File: config.mk
export PLATFORM = ihp-sg13g2
export DESIGN_NAME = ip_multi_lane
export DESIGN_NICKNAME = d
export VERILOG_FILES = /design/src/rtl/ip_multi_lane.sv
export SDC_FILE = /design/constraint.sdc
export NUM_CORES = 2
export LEC_CHECK = 0
export BUFFER_PORTS_ARGS = -buffer_cell sg13g2_buf_4
export CAP_MARGIN = 20
export CELL_PAD_IN_SITES_DETAIL_PLACEMENT = 0
export CELL_PAD_IN_SITES_GLOBAL_PLACEMENT = 1
export CORE_UTILIZATION = 50
export CTS_CLUSTER_DIAMETER = 60
export CTS_CLUSTER_SIZE = 6
export DETAILED_ROUTE_END_ITERATION = 16
export GPL_TIMING_DRIVEN = 0
export PLACE_DENSITY = 0.95
export SLEW_MARGIN = 10
export SYNTH_ARGS = -nofsm -noshare
export SYNTH_HDL_FRONTEND = slang
export SYNTH_SLANG_ARGS = --single-unit
File: constraint.sdc
create_clock -name clk_i -period 8.17 [get_ports clk_i]
set_input_delay 2.451 -clock clk_i [delete_from_list [all_inputs] [get_ports clk_i]]
set_output_delay 2.451 -clock clk_i [all_outputs]
set_load 0.005 [all_outputs]
File: src/rtl/ip_multi_lane.sv
// Multi-lane fixed-point neuron engine: a shared input vector times per-lane weights, plus bias.
// Results are rounded, reduced to DW bits and optionally ReLU'd. Define IP_SAT_EN to saturate instead of wrap.

module ip_lane #(
    parameter int DW   = 16,
    parameter int FRAC = 8,
    parameter int ACCW = 40
) (
    input  logic          clk_i,
    input  logic          rstn_i,
    input  logic          load_i,
    input  logic          acc_en_i,
    input  logic          relu_i,
    input  logic [DW-1:0] bias_i,
    input  logic [DW-1:0] data_i,
    input  logic [DW-1:0] weight_i,
    output logic [DW-1:0] res_o
);
    localparam logic [ACCW-1:0] HALF = ACCW'(1) << (FRAC - 1);

    logic signed [ACCW-1:0]   acc_q, acc_d;
    logic signed [2*DW-1:0]   prod;
    logic signed [ACCW-1:0]   rnd, r;
    logic        [DW-1:0]     red;
`ifndef IP_SAT_EN
    logic                     unused_hi;
`endif

    always_comb begin
        prod  = $signed(data_i) * $signed(weight_i);
        acc_d = acc_q;
        if (load_i)
            acc_d = {{(ACCW-DW-FRAC){bias_i[DW-1]}}, bias_i, {FRAC{1'b0}}};
        else if (acc_en_i)
            acc_d = acc_q + {{(ACCW-2*DW){prod[2*DW-1]}}, prod};
    end

    always_ff @(posedge clk_i or negedge rstn_i) begin
        if (!rstn_i) acc_q <= '0;
        else         acc_q <= acc_d;
    end

    // Round half up, then drop the fraction with an arithmetic shift.
    always_comb begin
        rnd = acc_q + HALF;
        r   = rnd >>> FRAC;
`ifdef IP_SAT_EN
        if (r[ACCW-1:DW-1] == '0 || r[ACCW-1:DW-1] == '1)
            red = r[DW-1:0];
        else
            red = r[ACCW-1] ? {1'b1, {(DW-1){1'b0}}} : {1'b0, {(DW-1){1'b1}}};
`else
        red       = r[DW-1:0];
        unused_hi = ^r[ACCW-1:DW];
`endif
        res_o = (relu_i && red[DW-1]) ? '0 : red;
    end
endmodule

module ip_multi_lane #(
    parameter int LANES = 4,
    parameter int DW    = 16,
    parameter int FRAC  = 8,
    parameter int ACCW  = 40,
    parameter int LB    = 12,
    localparam int LW   = (LANES > 1) ? $clog2(LANES) : 1
) (
    input  logic                clk_i,
    input  logic                rstn_i,
    input  logic                start_i,
    input  logic [LB-1:0]       vec_len_i,
    input  logic                relu_en_i,
    input  logic [LANES*DW-1:0] bias_i,
    input  logic                bias_valid_i,
    input  logic [DW-1:0]       data_i,
    input  logic [LANES*DW-1:0] weight_i,
    input  logic                data_valid_i,
    output logic                data_ready_o,
    output logic [DW-1:0]       out_data_o,
    output logic [LW-1:0]       out_lane_o,
    output logic                out_valid_o,
    input  logic                out_ready_i,
    output logic                busy_o,
    output logic                done_o
);
    typedef enum logic [2:0] {IDLE, BIAS, ACC, DRAIN, DONE} state_t;

    state_t                   state_q, state_d;
    logic [LB-1:0]            cnt_q, cnt_d, len_q, len_d;
    logic [LW-1:0]            lane_q, lane_d;
    logic                     relu_q, relu_d;
    logic                     load, acc_en;
    logic [LANES-1:0][DW-1:0] res;

    always_comb begin
        state_d = state_q;
        cnt_d   = cnt_q;
        len_d   = len_q;
        lane_d  = lane_q;
        relu_d  = relu_q;
        load    = 1'b0;
        acc_en  = 1'b0;
        case (state_q)
            IDLE: if (start_i) begin
                len_d   = vec_len_i;
                relu_d  = relu_en_i;
                cnt_d   = '0;
                state_d = BIAS;
            end
            BIAS: if (bias_valid_i) begin
                load    = 1'b1;
                lane_d  = '0;
                state_d = (len_q == '0) ? DRAIN : ACC;
            end
            ACC: if (data_valid_i) begin
                acc_en = 1'b1;
                cnt_d  = cnt_q + LB'(1);
                if (cnt_d == len_q) state_d = DRAIN;
            end
            DRAIN: if (out_ready_i) begin
                if (lane_q == LW'(LANES - 1)) begin
                    lane_d  = '0;
                    state_d = DONE;
                end else begin
                    lane_d = lane_q + LW'(1);
                end
            end
            DONE:    state_d = IDLE;
            default: state_d = IDLE;
        endcase
    end

    always_ff @(posedge clk_i or negedge rstn_i) begin
        if (!rstn_i) begin
            state_q <= IDLE;
            cnt_q   <= '0;
            len_q   <= '0;
            lane_q  <= '0;
            relu_q  <= 1'b0;
        end else begin
            state_q <= state_d;
            cnt_q   <= cnt_d;
            len_q   <= len_d;
            lane_q  <= lane_d;
            relu_q  <= relu_d;
        end
    end

    for (genvar k = 0; k < LANES; k++) begin : g_lane
        ip_lane #(.DW(DW), .FRAC(FRAC), .ACCW(ACCW)) u_lane (
            .clk_i    (clk_i),
            .rstn_i   (rstn_i),
            .load_i   (load),
            .acc_en_i (acc_en),
            .relu_i   (relu_q),
            .bias_i   (bias_i[k*DW +: DW]),
            .data_i   (data_i),
            .weight_i (weight_i[k*DW +: DW]),
            .res_o    (res[k])
        );
    end

    // Accumulators only change in BIAS/ACC, so DRAIN outputs hold while stalled.
    assign data_ready_o = (state_q == ACC);
    assign out_valid_o  = (state_q == DRAIN);
    assign out_lane_o   = lane_q;
    assign out_data_o   = (state_q == DRAIN) ? res[lane_q] : '0;
    assign busy_o       = (state_q != IDLE);
    assign done_o       = (state_q == DONE);
endmodule
==> flow_summary.ini <==
[worst_setup_path]
cp-start-kind = input pin
crit_path_max_incr_delay_ns = 0.47
crit_top_cell = o21ai_1
reg2reg_from = g_lane[1].u_lane.acc_q[1]
crit_arrival_ns = 8.38
worstReg2RegEnd = g_lane[1].u_lane.acc_q[19]
r2r_setup_slack_ns = 2.96
critPathCaptureType = flip-flop
slowest_stage = xnor2_1
setup.worst_path.class = input pin to flip-flop
reg2regPathDepth = 42
crit_path_max_fanout = 8
required_ns = 8.35

[timing]
finalHoldViolations = 0
report.final.setup_viol = 1
min_period_ns = 8.20
clock_skew_ns = 0.0248
worst_slack_ns = -0.0279
finalCritPeriodShare_pct = 100
slew_viol_final = 0
slew_headroom_pct = 73.0
timing.fmax_mhz = 122
fanout_violations = 1
rsz0062_at_grt = true
worstMarginPinSlew_ns = 0.677

[grt]
grt_usage_pct = 17.6
grt_pass1_vias = 56979
grt.overflow.total = 0
grt_antenna_before_repair = 6
grt_max_degree = 17
grt_pass1_wl_um = 440000

[worst_hold_path]
hp-start = g_lane[1].u_lane.acc_q[5]
hold_end = g_lane[1].u_lane.acc_q[5]
min_path_type = flip-flop to flip-flop
min_path_cells = 1

[detailed_routing]
drc = 0
firstDrtPassIters = 5
routedWlPerCell_um = 32.0
vias = 63803
antenna_left = 0
via_per_inst = 6.52
drtIter0Drc = 5750
wl_um = 313000

[synth]
synth_top_area_share_pct = 21.9
synth.yosys.seq_area_share_pct = 6.50
synth_warnings = 1
synth_area_mm2 = 0.0950
synth_common_cells = nand2_1 (1560), xnor2_1 (1435), o21ai_1 (1003)
synth_top_area_cell = xnor2_1
synth_area_leaders = xnor2_1 (22%), nand2_1 (12%), o21ai_1 (9.6%)
avgSynthCellArea_um2 = 10.5
synth.distinct_cells = 37
synth_nets = 9238
synth_ff_type = dfrbpq_1
synthesis.instances = 9075
yosysMostFrequentCell = nand2_1
ys_ff_latch = 126

[cts]
clk_pin_slew_ns = 0.02
cts-root-buf = buf_16
cts_buffer_depth = 3
insertion_delay_ns = 0.31
cts_buffers = 49
htree_levels = 5
cts_tree = built
clkSinkCount = 126
cts_hold_buf = 0

[die]
rows = 114
die-height_um = 471
fp.coreArea_mm2 = 0.188
die_area_mm2 = 0.222
n_tap_cell = 0
chipWidth_um = 471
start_util_pct = 50.6
io_pins = 185

[outcome]
violations = fanout limit, setup timing
status = complete, but fails checks

[run]
drv_cap = 0

[layout]
drive_gt1_share_pct = 7.95
layout.cells.non_filler = 9784
fillCellCount = 11396
area_growth_syn_to_layout_pct = 10.1
num-nets-final = 9941

[place]
dp_hpwl_um = 265000
place_congestion = 0.577
pre_cts_ws_ns = -2.71
placedCellCount = 9562
portBuffers = 111
==> worst max-delay path, delay by kind of cell <==
family                 cells  cell delay, ns
AO/OA/AOI/OAI             15            1.65
XOR/XNOR                   4            0.98
buffers and inverters     18            1.98
AND/OR/NAND/NOR            9            1.12
multiplexers               1            0.18
==> cell families (layout without fill, tap and decap cells) <==
kind of cell,count (synthesis),in the layout,share of synthesized area [%]
buf+inv,1383,2086,12.2
mux,52,52,0.994
other cells,0,6,0
compound gates,1972,1972,20.4
flops,126,126,6.50
xor+xnor,1833,1833,28.0
simple gates,3709,3709,31.9
==> worst max path at each step <==
stage	startpoint	end	slack, ns
final	data_i[2]	g_lane[1].u_lane.acc_q[19]	-0.03
after global routing	data_i[7]	g_lane[0].u_lane.acc_q[23]	-0.05
after CTS	data_i[14]	g_lane[1].u_lane.acc_q[23]	0.0009
after detailed placement	data_i[5]	g_lane[1].u_lane.acc_q[23]	-2.71
after global placement	data_i[6]	g_lane[1].u_lane.acc_q[23]	-0.31
after floorplan	data_i[1]	g_lane[1].u_lane.acc_q[23]	1.20
==> state kept, by name (all words and copies together) (netlist names) <==
register and cells:
state_q 3, out_lane_o 2, relu_q 1, g_lane.u_lane.acc_q 96, cnt_q 12, len_q 12
==> what timing repair did <==
item,4_1_cts,5_1_grt
hold endpoints to repair,0,0
cloned,0,0
setup endpoints to repair,42,16
gates resized for setup,210,126
pin swaps,51,100
setup buffers,72,96
==> layer usage <==
metal | GRT usage (%) | vias to the layer above | routed length, um
Metal2 | 37.6 | 28502 | 124000
Metal4 | 5.73 | 273 | 50300
Metal1 | - | 30658 | -
Metal3 | 27.3 | 4370 | 132000
Metal5 | 0.913 | - | 6590
==> cell type report <==
class / count / area [um^2] / share of cell area, %
Multi-Input combinational cell: 7566 / 77400 / 74.1
Buffer: 1054 / 9900 / 9.47
Timing Repair Buffer: 655 / 7000 / 6.69
Sequential cell: 126 / 6170 / 5.90
Clock buffer: 49 / 2220 / 2.13
Inverter: 326 / 1790 / 1.71
Antenna cell: 6 / 32.7 / 0.0312
Clock inverter: 2 / 10.9 / 0.0104
==> per-stage QoR <==
stage                     util, %  hold WS [ns]  cell area, um^2  setup TNS (ns)
final                        55.7         0.302           105000         -0.0279
after global placement       51.5         0.283            96600          -0.509
after CTS                    54.9         0.299           103000               0
after global routing         55.7         0.320           105000         -0.0687
after floorplan                 -         0.270            95000               0
after detailed placement     52.9         0.291            99300          -63.67
==> cells in the final DEF, fill, tap and decap left out, types with 52 or more instances in the layout <==
| master | count |
|---|---|
| nor3_1 | 124 |
| a22oi_1 | 175 |
| nand2_1 | 1550 |
| nor2_1 | 681 |
| dfrbpq_1 | 126 |
| buf_4 | 249 |
| nand4_1 | 90 |
| xor2_1 | 398 |
| buf_8 | 128 |
| or2_1 | 246 |
| a21oi_1 | 517 |
| buf_2 | 266 |
| and2_1 | 304 |
| xnor2_1 | 1435 |
| buf_16 | 52 |
| o21ai_1 | 1003 |
| inv_1 | 320 |
| nor2b_1 | 130 |
| a21o_1 | 175 |
| nand2b_1 | 188 |
| mux2_1 | 52 |
| buf_1 | 1063 |
| nand3_1 | 207 |
| a221oi_1 | 77 |
Power is left out: the tool's default activity adds up to more than one toggle a clock period on the data nets, which glitch-free logic cannot reach.
